$ cat config.mk
export PLATFORM = ihp-sg13g2
export DESIGN_NAME = mips_control_sequencer_flat
export DESIGN_NICKNAME = d
export VERILOG_FILES = /design/src/rtl/mips_control_sequencer_if.sv /design/src/rtl/mips_control_sequencer.sv /design/src/flat_wrapper.sv
export SDC_FILE = /design/constraint.sdc
export NUM_CORES = 1
export LEC_CHECK = 0
export BUFFER_PORTS_ARGS = -buffer_cell sg13g2_buf_2
export CAP_MARGIN = 30
export CORE_MARGIN = 20
export CORE_UTILIZATION = 62
export CTS_BUF_LIST = sg13g2_buf_16
export DETAILED_ROUTE_END_ITERATION = 10
export HOLD_SLACK_MARGIN = 0.1
export PLACE_DENSITY = 0.89
export SLEW_MARGIN = 0
export SYNTH_ARGS = -nofsm -noshare
export SYNTH_HDL_FRONTEND = slang
export SYNTH_SLANG_ARGS = --single-unit
$ cat constraint.sdc
create_clock -name clk -period 3.7 [get_ports clk]
set_input_delay 0.74 -clock clk [delete_from_list [all_inputs] [get_ports clk]]
set_output_delay 0.74 -clock clk [all_outputs]
set_load 0.05 [all_outputs]
$ cat src/rtl/mips_control_sequencer_if.sv
// rtl/mips_control_sequencer_if.sv - instruction fetch request/valid bus
interface mips_control_sequencer_if;
   logic        instrReq;
   logic [31:0] instrAddr;
   logic        instrValid;
   logic [31:0] instrData;

   modport master (
      output instrReq,
      output instrAddr,
      input  instrValid,
      input  instrData
   );

   modport slave (
      input  instrReq,
      input  instrAddr,
      output instrValid,
      output instrData
   );
endinterface

$ cat src/rtl/mips_control_sequencer.sv
// rtl/mips_control_sequencer.sv - multi-cycle fetch/control sequencer for the MIPS datapath
module mips_control_sequencer #(
   parameter logic [31:0] RESET_PC = 32'h0000_0000
) (
   input  logic                      clk,
   input  logic                      resetN,
   input  logic                      run,
   mips_control_sequencer_if.master  imem,
   input  logic                      aluZero,
   output logic [31:0]               pc,
   output logic [31:0]               instruction,
   output logic                      RegDst,
   output logic                      ALUSrc,
   output logic                      MemtoReg,
   output logic                      MemRead,
   output logic                      MemWrite,
   output logic                      RegWrite,
   output logic [3:0]                ALUCtrl,
   output logic                      instrDone,
   output logic                      halted
);

   localparam logic [2:0] S_IDLE   = 3'd0;
   localparam logic [2:0] S_FETCH  = 3'd1;
   localparam logic [2:0] S_DECODE = 3'd2;
   localparam logic [2:0] S_EXEC   = 3'd3;
   localparam logic [2:0] S_MEM    = 3'd4;
   localparam logic [2:0] S_WB     = 3'd5;
   localparam logic [2:0] S_HALT   = 3'd6;

   localparam logic [2:0] C_R    = 3'd0;
   localparam logic [2:0] C_LW   = 3'd1;
   localparam logic [2:0] C_SW   = 3'd2;
   localparam logic [2:0] C_ADDI = 3'd3;
   localparam logic [2:0] C_BEQ  = 3'd4;
   localparam logic [2:0] C_J    = 3'd5;
   localparam logic [2:0] C_ILL  = 3'd6;

   typedef struct packed {
      logic [2:0] cls;
      logic       reg_dst;
      logic       alu_src;
      logic       mem_to_reg;
      logic [3:0] alu_ctrl;
   } dec_t;

   function automatic dec_t decode(input logic [31:0] w);
      dec_t d;
      d     = '0;
      d.cls = C_ILL;
      case (w[31:26])
         6'h00: begin
            d.cls     = C_R;
            d.reg_dst = 1'b1;
            case (w[5:0])
               6'h20:   d.alu_ctrl = 4'b0010;
               6'h22:   d.alu_ctrl = 4'b0110;
               6'h24:   d.alu_ctrl = 4'b0000;
               6'h25:   d.alu_ctrl = 4'b0001;
               6'h2A:   d.alu_ctrl = 4'b0111;
               6'h27:   d.alu_ctrl = 4'b1100;
               default: d.cls      = C_ILL;
            endcase
         end
         6'h23: begin
            d.cls        = C_LW;
            d.alu_ctrl   = 4'b0010;
            d.alu_src    = 1'b1;
            d.mem_to_reg = 1'b1;
         end
         6'h2B: begin
            d.cls      = C_SW;
            d.alu_ctrl = 4'b0010;
            d.alu_src  = 1'b1;
         end
         6'h08: begin
            d.cls      = C_ADDI;
            d.alu_ctrl = 4'b0010;
            d.alu_src  = 1'b1;
         end
         6'h04: begin
            d.cls      = C_BEQ;
            d.alu_ctrl = 4'b0110;
         end
         6'h02:   d.cls = C_J;
         default: d.cls = C_ILL;
      endcase
      return d;
   endfunction

   logic [2:0]  state;
   logic [2:0]  cls;
   dec_t        fetch_dec;
   logic [31:0] br_off;

   assign fetch_dec      = decode(imem.instrData);
   assign br_off         = {{14{instruction[15]}}, instruction[15:0], 2'b00};
   assign imem.instrAddr = pc;

   // Outputs are registered: each is written on the edge that enters the state it belongs to.
   always_ff @(posedge clk or negedge resetN) begin
      if (!resetN) begin
         state       <= S_IDLE;
         pc          <= RESET_PC;
         instruction <= '0;
         cls         <= C_ILL;
         RegDst      <= 1'b0;
         ALUSrc      <= 1'b0;
         MemtoReg    <= 1'b0;
         ALUCtrl     <= '0;
         MemRead     <= 1'b0;
         MemWrite    <= 1'b0;
         RegWrite    <= 1'b0;
         imem.instrReq <= 1'b0;
         instrDone   <= 1'b0;
         halted      <= 1'b0;
      end else begin
         MemRead   <= 1'b0;
         MemWrite  <= 1'b0;
         RegWrite  <= 1'b0;
         instrDone <= 1'b0;
         case (state)
            S_IDLE: begin
               if (run) begin
                  state         <= S_FETCH;
                  imem.instrReq <= 1'b1;
               end
            end
            S_FETCH: begin
               if (imem.instrValid) begin
                  instruction   <= imem.instrData;
                  pc            <= pc + 32'd4;
                  cls           <= fetch_dec.cls;
                  RegDst        <= fetch_dec.reg_dst;
                  ALUSrc        <= fetch_dec.alu_src;
                  MemtoReg      <= fetch_dec.mem_to_reg;
                  ALUCtrl       <= fetch_dec.alu_ctrl;
                  imem.instrReq <= 1'b0;
                  instrDone     <= (fetch_dec.cls == C_J);
                  state         <= S_DECODE;
               end
            end
            S_DECODE: begin
               if (cls == C_ILL) begin
                  state  <= S_HALT;
                  halted <= 1'b1;
               end else if (cls == C_J) begin
                  pc            <= {pc[31:28], instruction[25:0], 2'b00};
                  state         <= run ? S_FETCH : S_IDLE;
                  imem.instrReq <= run;
               end else begin
                  state     <= S_EXEC;
                  instrDone <= (cls == C_BEQ);
               end
            end
            S_EXEC: begin
               case (cls)
                  C_BEQ: begin
                     if (aluZero) pc <= pc + br_off;
                     state         <= run ? S_FETCH : S_IDLE;
                     imem.instrReq <= run;
                  end
                  C_LW: begin
                     state   <= S_MEM;
                     MemRead <= 1'b1;
                  end
                  C_SW: begin
                     state     <= S_MEM;
                     MemWrite  <= 1'b1;
                     instrDone <= 1'b1;
                  end
                  default: begin
                     state     <= S_WB;
                     RegWrite  <= 1'b1;
                     instrDone <= 1'b1;
                  end
               endcase
            end
            S_MEM: begin
               if (cls == C_LW) begin
                  state     <= S_WB;
                  MemRead   <= 1'b1;
                  RegWrite  <= 1'b1;
                  instrDone <= 1'b1;
               end else begin
                  state         <= run ? S_FETCH : S_IDLE;
                  imem.instrReq <= run;
               end
            end
            S_WB: begin
               state         <= run ? S_FETCH : S_IDLE;
               imem.instrReq <= run;
            end
            S_HALT: ;
            default: state <= S_IDLE;
         endcase
      end
   end

endmodule
$ cat src/flat_wrapper.sv
// flat-port wrapper written by rule: the top's interface ports become plain ports
module mips_control_sequencer_flat 
#(
   parameter logic [31:0] RESET_PC = 32'h0000_0000
)
  (clk, resetN, run, aluZero, pc, instruction, RegDst, ALUSrc, MemtoReg, MemRead, MemWrite, RegWrite, ALUCtrl, instrDone, halted, imem_instrReq, imem_instrAddr, imem_instrValid, imem_instrData);
  mips_control_sequencer_if imem_i ();
  input  logic clk;
  input  logic resetN;
  input  logic run;
  input  logic aluZero;
  output logic [31:0] pc;
  output logic [31:0] instruction;
  output logic RegDst;
  output logic ALUSrc;
  output logic MemtoReg;
  output logic MemRead;
  output logic MemWrite;
  output logic RegWrite;
  output logic [3:0] ALUCtrl;
  output logic instrDone;
  output logic halted;
  output wire logic [$bits(imem_i.instrReq)-1:0] imem_instrReq;
  output wire logic [$bits(imem_i.instrAddr)-1:0] imem_instrAddr;
  input wire logic [$bits(imem_i.instrValid)-1:0] imem_instrValid;
  input wire logic [$bits(imem_i.instrData)-1:0] imem_instrData;
  assign imem_instrReq = imem_i.instrReq;
  assign imem_instrAddr = imem_i.instrAddr;
  assign imem_i.instrValid = imem_instrValid;
  assign imem_i.instrData = imem_instrData;
  mips_control_sequencer #(.RESET_PC(RESET_PC)) u_core (.clk(clk), .resetN(resetN), .run(run), .imem(imem_i), .aluZero(aluZero), .pc(pc), .instruction(instruction), .RegDst(RegDst), .ALUSrc(ALUSrc), .MemtoReg(MemtoReg), .MemRead(MemRead), .MemWrite(MemWrite), .RegWrite(RegWrite), .ALUCtrl(ALUCtrl), .instrDone(instrDone), .halted(halted));
endmodule
==> results of run 1 <==
[kinds of logic after synthesis]
logic type	count (synthesis)
AND/OR/NAND/NOR	350
AO/OA/AOI/OAI	207
other	1
buffers and inverters	163
flip-flops	81
multiplexers	46
XOR/XNOR	12
[worst min-delay path: cells and delay by family (launching register included)]
kind / cells / cell delay, ps
flops: 1 / 170
simple gates: 2 / 80
[cell usage in the layout (no fill, tap or decap), types with 4 or more instances in the layout]
cell type and count:
buf_2 141, buf_1 93, o21ai_1 92, dfrbpq_1 81, nand2_1 73, nand3_1 55
inv_1 48, a21oi_1 48, nor2_1 46, mux2_1 46, nor3_1 36, and2_1 27
a22oi_1 25, a21o_1 25, nor2b_1 24, buf_16 17, nand4_1 16, a221oi_1 14
nand2b_1 13, or3_1 13, nand3b_1 10, nor4_1 10, or2_1 9, and3_1 7
xnor2_1 6, xor2_1 6, or4_1 6, and4_1 4, tielo 4
[power groups by stage]
stage | sequential (W) | clock (W) | combinational, W
final | 0.00182 | 0.000975 | 0.00279
after global routing | 0.00186 | 0.00102 | 0.00300
after CTS | 0.00182 | 0.000984 | 0.00277
after detailed placement | 0.00182 | 0 | 0.00273
after global placement | 0.00181 | 0 | 0.00268
after floorplan | 0.00217 | 0 | 0.00178
[flip-flops by register name (all words and copies together), names as in the netlist]
signal / count
u_core.ALUSrc: 1
u_core.MemWrite: 1
u_core.ALUCtrl: 4
u_core.cls: 3
u_core.MemRead: 1
u_core.halted: 1
u_core.imem.instrAddr: 30
u_core.RegDst: 1
u_core.instrDone: 1
u_core.MemtoReg: 1
u_core.RegWrite: 1
u_core.imem.instrReq: 1
u_core.instruction: 32
u_core.state: 3
[metal layers]
| metal | routed length [µm] | vias to the layer above | track usage, % | share of wire [%] |
|---|---|---|---|---|
| Metal2 | 13800 | 3050 | 30.8 | 52 |
| Metal4 | 2010 | 9 | 0.396 | 7.5 |
| Metal1 | - | 3278 | - | - |
| Metal5 | 35 | - | 0 | 0.13 |
| Metal3 | 10900 | 378 | 16.4 | 41 |
[cell type report]
type	count	area (µm²)	area share, %
sequential	81	3970	29.9
clock inverter	15	81.6	0.615
inverter	33	180	1.35
multi-input combinational	615	6300	47.4
tie	4	29.0	0.219
clock buffer	17	771	5.81
timing repair buffer	234	1950	14.7
[path summary, 6_finish.rpt]
path / startpoint / endpoint / slack (ps) / cells past startpoint
max: u_core.state[0] / u_core.imem.instrAddr[27] / 1080 / 12
min: u_core.MemtoReg / u_core.MemtoReg / 290 / 2
max reg2reg: u_core.state[0] / u_core.imem.instrAddr[27] / 1080 / 12
min reg2reg: u_core.MemtoReg / u_core.MemtoReg / 290 / 2
max in group asynchronous: resetN / u_core.instruction[9] / 2040 / 5
min in group asynchronous: resetN / u_core.instruction[20] / 760 / 1
[per-stage QoR]
step                      util (%)  setup slack, ps  hold slack, ps  cell area (µm²)  power [W]
final                         73.9             1080             291            13300    0.00559
after global routing          73.9              940             306            13300    0.00587
after CTS                     73.9             1150             290            13300    0.00558
after detailed placement      69.2             1220             282            12400    0.00455
after global placement        69.2             1310             271            12400    0.00450
after floorplan                  -             1830             368            11500    0.00395
==> flow_metrics.env, run 1 <==
export IMPL_outcome="finished with violations"
export IMPL_violations="fanout limit"
export IMPL_crit_fanout=8
export IMPL_finalSetupTns_ps=0
export IMPL_required_ps=3770
export IMPL_p_int_w=0.00324
export IMPL_core_um2=18000
export IMPL_p_clk_share_pct=17.5
export IMPL_drive_gt1_share_pct=16.2
export IMPL_power_density_nw_per_um2=421
export IMPL_globalRouteOverflowTotal=0
export IMPL_syn_area_um2=11500
export IMPL_p_switching_w=0.00234
export IMPL_synth_seq_area_share_pct=34.5
export IMPL_fp_dieH_um=176
export IMPL_fin_skew_ps=5.68
export IMPL_num_vias=6715
export IMPL_wl_um=26800
export IMPL_ant_nets=0
export IMPL_post_cts_repair_setup_buffers=0
export IMPL_nets=1023
export IMPL_drv_slew=0
export IMPL_cp_common_cell="buf_1"
export IMPL_end_kind="flop"
export IMPL_cts_made_buffers=17
export IMPL_arrival_ps=2690
export IMPL_grt_use_total_pct=11.5
export IMPL_clock_sinks=81
export IMPL_yosysUniqueCellTypes=34
export IMPL_slowest_stage="a221oi_1"
export IMPL_synthSimpleGateAreaFrac_pct=27.7
export IMPL_finalCritPeriodShare_pct=70.8
export IMPL_io_buffer_count=141
export IMPL_num_io_pins=146
export IMPL_synth_compound_area_share_pct=18.3
export IMPL_fp_row_count=35
export IMPL_path_clk_slew_ps=30
export IMPL_muxShareOfSynthArea_pct=7.27
export IMPL_detail_route_wl_per_cell_um=26.8
export IMPL_start_kind="flop"
export IMPL_synth_ff_type="dfrbpq_1"
export IMPL_fillers=849
export IMPL_drc=0
export IMPL_hold_class="reg2reg"
export IMPL_synth_most_common_cell="buf_1"
export IMPL_cts_htree_levels=4
export IMPL_drv_cap=0
export IMPL_dieArea_um2=31000
export IMPL_setup_viol=0
export IMPL_grt_max_degree=17
export IMPL_drt_iter0_drc=557
export IMPL_hold_buffers=0
export IMPL_total_leakage_power_nw=378
export IMPL_netlist_area_leader_share_pct=34.5
export IMPL_dp_hpwl_um=20400
export IMPL_syn_to_final_growth_pct=15.6
export IMPL_p_seq_share_pct=32.6
export IMPL_clk_latency_ps=210
export IMPL_grt_pass1_wl_um=41900
export IMPL_fmax_ghz=0.382
export IMPL_place_congestion=0.526
export IMPL_critPathMaxStageDelay_ps=300
export IMPL_final_hold_violation_count=0
export IMPL_syn_avg_cell_area_um2=13.4
export IMPL_p_comb_share_pct=50.0
export IMPL_worst_pin_slew_ps=410
export IMPL_netlist_instances=860
export IMPL_cts_buffer_depth=2
export IMPL_rsz0062_at_grt="no"
export IMPL_swShare_pct=42.0
export IMPL_path_delay_family="compound AO/OA/AOI/OAI gates"
export IMPL_cts_resized=0
export IMPL_fin_crit_ps=2620
export IMPL_synthTopCellsByArea="dfrbpq_1 35%, buf_1 7.3%, mux2_1 7.3%"
export IMPL_viasPerCell=6.72
export IMPL_maxSlewHeadroom_pct=83.7
export IMPL_cts_tree="done"
export IMPL_antenna_found_initial=0
export IMPL_final_cells=999
export IMPL_synth_xor_area_share_pct=1.52
export IMPL_critPathBufInv=3
export IMPL_ys_ff_latch=81
export IMPL_synth_comb_area_leader="simple AND/OR/NAND/NOR gates"
export IMPL_grt_pass1_vias=6415
export IMPL_drv_fanout=1
export IMPL_cp_cell_sequence="nand3b_1, buf_1, buf_1, or2_1, a221oi_1, a21o_2, a21o_1, a22oi_1, buf_1, mux2_1, and3_1, nor4_1"
export IMPL_diodes=0
export IMPL_yosysTopAreaCell="dfrbpq_1"
export IMPL_cts_root_buffer="buf_16"
export IMPL_synthTopCellsByCount="116 x buf_1, 92 x o21ai_1, 81 x dfrbpq_1, 73 x nand2_1, 55 x nand3_1"
export IMPL_nWellTaps=0
export IMPL_drt_pass1_iter_count=5
export IMPL_ir_drop_mv=5.92
export IMPL_ys_warn_count=1
export IMPL_path_class="reg2reg"
export IMPL_start_util_pct=63.9
export IMPL_die_x_um=176
export IMPL_place_inst=967
(Power assumes the default switching activity.)
==> run 2: changes to the inputs <==
--- a/config.mk
+++ b/config.mk
@@ -8,11 +8,11 @@
 export BUFFER_PORTS_ARGS = -buffer_cell sg13g2_buf_2
 export CAP_MARGIN = 30
 export CORE_MARGIN = 20
-export CORE_UTILIZATION = 62
+export CORE_UTILIZATION = 52
 export CTS_BUF_LIST = sg13g2_buf_16
 export DETAILED_ROUTE_END_ITERATION = 10
 export HOLD_SLACK_MARGIN = 0.1
-export PLACE_DENSITY = 0.89
+export PLACE_DENSITY = 0.79
 export SLEW_MARGIN = 0
 export SYNTH_ARGS = -nofsm -noshare
 export SYNTH_HDL_FRONTEND = slang
==> constraint.sdc (replaced) <==
create_clock -name clk -period 2.4 [get_ports clk]
set_input_delay 0.48 -clock clk [delete_from_list [all_inputs] [get_ports clk]]
set_output_delay 0.48 -clock clk [all_outputs]
set_load 0.05 [all_outputs]
==> flow_metrics.env, run 2 (synthesized netlist as in run 1, its figures left out) <==
export IMPL_top_register="u_core.instruction"
export IMPL_num_io_pins=146
export IMPL_num_vias=6604
export IMPL_arrival_ps=2270
export IMPL_cts_htree_levels=4
export IMPL_grt_pass1_wl_um=41700
export IMPL_required_ps=2460
export IMPL_grt_use_total_pct=9.97
export IMPL_path_clk_slew_ps=30
export IMPL_maxSlewHeadroom_pct=83.2
export IMPL_drive_gt1_share_pct=16.6
export IMPL_die_x_um=189
export IMPL_startpoint="u_core.state[0]"
export IMPL_dp_hpwl_um=21100
export IMPL_finalCritPeriodShare_pct=92.0
export IMPL_nWellTaps=0
export IMPL_drv_fanout=1
export IMPL_start_kind="flop"
export IMPL_drv_cap=0
export IMPL_outcome="finished with violations"
export IMPL_dr_wl_metal3_um=11700
export IMPL_regArea_um2=3970
export IMPL_worst_pin_slew_ps=420
export IMPL_worstHoldPathCells=2
export IMPL_io_buffer_count=141
export IMPL_critPathMaxStageDelay_ps=260
export IMPL_grt_max_degree=17
export IMPL_cts_tree="done"
export IMPL_hold_buffers=0
export IMPL_fp_row_count=38
export IMPL_worstSetupPathDepth=12
export IMPL_post_place_ws_ps=136
export IMPL_syn_to_final_growth_pct=16.5
export IMPL_fin_skew_ps=4.18
export IMPL_clock_sinks=81
export IMPL_finalSetupTns_ps=0
export IMPL_start_util_pct=53.9
export IMPL_detail_route_wl_per_cell_um=26.7
export IMPL_reg2reg_from="u_core.state[0]"
export IMPL_fmax_ghz=0.453
export IMPL_drt_pass1_iter_count=5
export IMPL_power_density_nw_per_um2=645
export IMPL_drc=0
export IMPL_globalRouteOverflowTotal=0
export IMPL_wl_metal4_um=1510
export IMPL_crit_fanout=8
export IMPL_hold_class="reg2reg"
export IMPL_place_congestion=0.546
export IMPL_antenna_found_initial=0
export IMPL_final_cells=1012
export IMPL_rsz0062_at_grt="no"
export IMPL_rr_worst_depth=12
export IMPL_critPathBufInv=3
export IMPL_cp_cell_sequence="nand3b_1, buf_2, buf_1, a221oi_1, a22oi_1, nor3_1, a21o_1, a22oi_1, buf_1, mux2_1, and3_1, nor4_1"
export IMPL_min_from="u_core.MemtoReg"
export IMPL_setup_ws_ps=192
export IMPL_multi_input_area_um2=6300
export IMPL_fillers=1165
export IMPL_viasPerCell=6.53
export IMPL_clk_latency_ps=220
export IMPL_dpl_cell_area_um2=12500
export IMPL_cts_root_buffer="buf_16"
export IMPL_cts_resized=0
export IMPL_slowest_stage="dfrbpq_1"
export IMPL_diodes=0
export IMPL_core_um2=21300
export IMPL_largest_reg_flops=32
export IMPL_path_class="reg2reg"
export IMPL_drt_iter0_drc=478
export IMPL_nets=1036
export IMPL_dieArea_um2=35600
export IMPL_ant_nets=0
export IMPL_cts_made_buffers=17
export IMPL_grt_pass1_vias=6363
export IMPL_ir_drop_mv=7.71
export IMPL_fp_dieH_um=189
export IMPL_wl_um=27000
export IMPL_setup_viol=0
export IMPL_drv_slew=0
export IMPL_final_cell_mix="146 x buf_2, 101 x buf_1, 92 x o21ai_1"
export IMPL_wl_metal2_um=13700
export IMPL_place_inst=980
export IMPL_layout_commonest_cell="buf_2"
export IMPL_path_delay_family="simple AND/OR/NAND/NOR gates"
export IMPL_cts_buffer_depth=2
export IMPL_violations="fanout limit"
export IMPL_total_leakage_power_nw=571
export IMPL_post_cts_repair_setup_buffers=0
export IMPL_end_kind="flop"
export IMPL_post_route_cell_area_um2=13400
export IMPL_top_layer="Metal5"
export IMPL_final_hold_violation_count=0
export IMPL_fin_crit_ps=2210
[run 2: cell types whose count changed in the layout (fill, tap and decap cells not counted), sizes merged]
cell	previous run	this run
buf	251	264
[run 2: power breakdown]
part | switching (W) | internal, W | total, W
registers | 0.000351 | 0.00246 | 0.00281
clock network | 0.000471 | 0.00104 | 0.00151
logic | 0.00278 | 0.00153 | 0.00431
total | 0.00361 | 0.00503 | 0.00863
[run 2: layer usage]
| metal | vias up | track usage [%] |
|---|---|---|
| Metal1 | 3309 | - |
| Metal5 | - | 0 |
| Metal4 | 6 | 0.312 |
| Metal2 | 3019 | 25.6 |
| Metal3 | 270 | 15.2 |
[run 2: layout make-up]
cell class	instances	share of cell area (%)
inverters	33	1.34
repair buffers	247	15.4
flip-flops and latches	81	29.6
tie cells	4	0.217
clock inverters	15	0.610
multi-input cells	615	47.1
clock buffers	17	5.76
[run 2: path summary, 6_finish.rpt]
check / endpoint / slack, ps
worst max-delay path: u_core.imem.instrAddr[27] / 190
worst min-delay path: u_core.MemtoReg / 290
worst max register to register: u_core.imem.instrAddr[27] / 190
worst min register to register: u_core.MemtoReg / 290
max in group asynchronous: u_core.imem.instrReq / 1320
min in group asynchronous: u_core.instruction[6] / 480
[run 2: worst min-delay path, cell delays in order, from the launching register on]
cell and delay, ps:
dfrbpq_1 170, nand2_1 40, nand2_1 50
[run 2: per-stage QoR]
| stage | total power [W] | hold WS [ps] | utilization, % |
|---|---|---|---|
| floorplan | 0.00609 | 368 | - |
| global placement | 0.00702 | 277 | 58.8 |
| detailed placement | 0.00709 | 282 | 58.8 |
| CTS | 0.00864 | 289 | 62.8 |
| global route | 0.00912 | 304 | 62.8 |
| finish | 0.00863 | 292 | 62.8 |
==> run 3: changes to the inputs <==
--- a/config.mk
+++ b/config.mk
@@ -5,10 +5,10 @@
 export SDC_FILE = /design/constraint.sdc
 export NUM_CORES = 1
 export LEC_CHECK = 0
+export ABC_AREA = 1
 export BUFFER_PORTS_ARGS = -buffer_cell sg13g2_buf_2
-export CAP_MARGIN = 30
 export CORE_MARGIN = 20
-export CORE_UTILIZATION = 52
+export CORE_UTILIZATION = 50
 export CTS_BUF_LIST = sg13g2_buf_16
 export DETAILED_ROUTE_END_ITERATION = 10
 export HOLD_SLACK_MARGIN = 0.1
==> flow_metrics.env, run 3 <==
export IMPL_grt_use_total_pct=9.86
export IMPL_drv_fanout=1
export IMPL_arrival_ps=2690
export IMPL_dpl_cell_area_um2=10600
export IMPL_fin_crit_ps=2610
export IMPL_synthTopCellsByCount="113 x inv_1, 91 x o21ai_1, 81 x dfrbpq_1, 70 x nor2_1, 69 x nand2_1"
export IMPL_viasPerCell=6.04
export IMPL_ir_drop_mv=12.1
export IMPL_setup_ws_ps=-211
export IMPL_fin_skew_ps=5.35
export IMPL_core_um2=18000
export IMPL_antenna_found_initial=0
export IMPL_hold_class="reg2reg"
export IMPL_slowest_stage="dfrbpq_2"
export IMPL_ys_ff_latch=81
export IMPL_netlist_area_leader_share_pct=42.3
export IMPL_critPathMaxStageDelay_ps=210
export IMPL_synthTopCellsByArea="dfrbpq_1 42%, o21ai_1 8.8%, inv_1 6.6%"
export IMPL_cts_buffer_depth=2
export IMPL_wl_metal4_um=1700
export IMPL_grt_max_degree=17
export IMPL_syn_to_final_growth_pct=27.2
export IMPL_cts_htree_levels=4
export IMPL_dieArea_um2=31300
export IMPL_power_density_nw_per_um2=723
export IMPL_synth_seq_area_share_pct=42.3
export IMPL_hold_buffers=0
export IMPL_total_leakage_power_nw=476
export IMPL_globalRouteOverflowTotal=0
export IMPL_finalCritPeriodShare_pct=109
export IMPL_final_cell_mix="146 x buf_2, 128 x inv_1, 91 x o21ai_1, 91 x buf_1, 79 x dfrbpq_1"
export IMPL_top_register="u_core.instruction"
export IMPL_cts_made_buffers=17
export IMPL_die_x_um=177
export IMPL_path_clk_slew_ps=20
export IMPL_netlist_instances=716
export IMPL_required_ps=2480
export IMPL_diodes=0
export IMPL_maxSlewHeadroom_pct=86.8
export IMPL_start_kind="flop"
export IMPL_nWellTaps=0
export IMPL_grt_pass1_wl_um=35200
export IMPL_fmax_ghz=0.383
export IMPL_grt_pass1_vias=5342
export IMPL_finalSetupTns_ps=-2010
export IMPL_wl_um=23600
export IMPL_clk_latency_ps=210
export IMPL_num_io_pins=146
export IMPL_num_vias=5639
export IMPL_layout_commonest_cell="buf_2"
export IMPL_place_congestion=0.559
export IMPL_synth_most_common_cell="inv_1"
export IMPL_cts_tree="done"
export IMPL_violations="fanout limit, setup timing"
export IMPL_end_kind="flop"
export IMPL_clock_sinks=81
export IMPL_fp_dieH_um=177
export IMPL_nets=958
export IMPL_dp_hpwl_um=17600
export IMPL_drt_pass1_iter_count=5
export IMPL_syn_area_um2=9380
export IMPL_yosysTopAreaCell="dfrbpq_1"
export IMPL_synth_ff_type="dfrbpq_1"
export IMPL_cts_root_buffer="buf_16"
export IMPL_rsz0062_at_grt="yes"
export IMPL_drc=0
export IMPL_p_total_w=0.00862
export IMPL_post_route_cell_area_um2=11900
export IMPL_fp_row_count=35
export IMPL_drt_iter0_drc=434
export IMPL_setup_viol=14
export IMPL_drive_gt1_share_pct=23.1
export IMPL_io_buffer_count=141
export IMPL_drv_slew=0
export IMPL_largest_reg_flops=32
export IMPL_ys_warn_count=1
export IMPL_path_class="reg2reg"
export IMPL_detail_route_wl_per_cell_um=25.2
export IMPL_worst_pin_slew_ps=332
export IMPL_final_hold_violation_count=0
export IMPL_wl_metal2_um=12400
export IMPL_dr_wl_metal3_um=9320
export IMPL_ant_nets=0
export IMPL_yosysUniqueCellTypes=29
export IMPL_syn_avg_cell_area_um2=13.1
export IMPL_crit_fanout=3
export IMPL_drv_cap=0
export IMPL_outcome="finished with violations"
export IMPL_start_util_pct=52.0
## run 3: cell count changes after synthesis, sizes merged, moves of 26 or more
| cell | delta |
|---|---|
| and2 | -26 |
| inv | +81 |
| nor2 | +27 |
| nand2 | +26 |
| nand3 | -26 |
| mux2 | -42 |
| buf | -70 |
## run 3: path summary, 6_finish.rpt
check,startpoint,to,slack [ps],cells after the start
setup reg to reg,u_core.state[2],u_core.imem.instrAddr[23],-210,27
min in group asynchronous,resetN,u_core.imem.instrReq,530,1
hold reg to reg,u_core.cls[1],u_core.MemWrite,280,1
max in group asynchronous,resetN,u_core.imem.instrAddr[10],1280,3
setup / recovery,u_core.state[2],u_core.imem.instrAddr[23],-210,27
hold / removal,u_core.cls[1],u_core.MemWrite,280,1
## run 3: kinds of logic after synthesis
logic type	Yosys count	share of synthesized area, %
simple gates	255	22.9
buf+inv	174	11.9
compound gates	163	16.2
flops	81	42.3
xor+xnor	38	5.88
mux	4	0.774
other cells	1	0.0774
## run 3: timing repair
action	4_1_cts	5_1_grt
resized for setup	3	23
setup buffers	26	23
setup endpoints to repair	8	16
pin swaps	3	8
hold endpoints to repair	0	0
## run 3: worst max-delay path: cells and delay by family (launching register included)
family	cells	cell delay, ps
AOI/OAI and AO/OA	4	390
xor gates and xnor gates	1	120
buffers and inverters	4	340
DFF	1	210
and+or+nand+nor	18	1430
## run 3: cell type report
class	instances	area (µm²)
Tie cell	4	29.0
Sequential cell	81	3970
Multi-Input combinational cell	460	4330
Timing Repair Buffer	243	2120
Inverter	114	633
Clock buffer	17	771
Clock inverter	15	81.6
Fill cell	857	6100
## run 3: routing by layer
metal | GRT usage [%] | up-vias | part of all wire, %
Metal5 | 0 | - | 0.42
Metal4 | 0.467 | 15 | 7.2
Metal3 | 14.2 | 308 | 40
Metal2 | 26.3 | 2568 | 53
Metal1 | - | 2748 | -
## run 3: power by group
| part | switching, W | internal, W |
|---|---|---|
| Clock | 0.000471 | 0.00104 |
| Combinational | 0.00289 | 0.00124 |
| Sequential | 0.000302 | 0.00268 |
## run 3: stage by stage
stage	instances	hold slack [ps]	util, %	worst slack (ps)
3_3_place_gp	855	268	58.8	85.7
2_1_floorplan	719	255	-	196
5_1_grt	934	287	66.2	-502
4_1_cts	913	278	64.6	7.00
3_5_place_dp	855	276	58.8	-51.4
6_report	934	281	66.2	-211
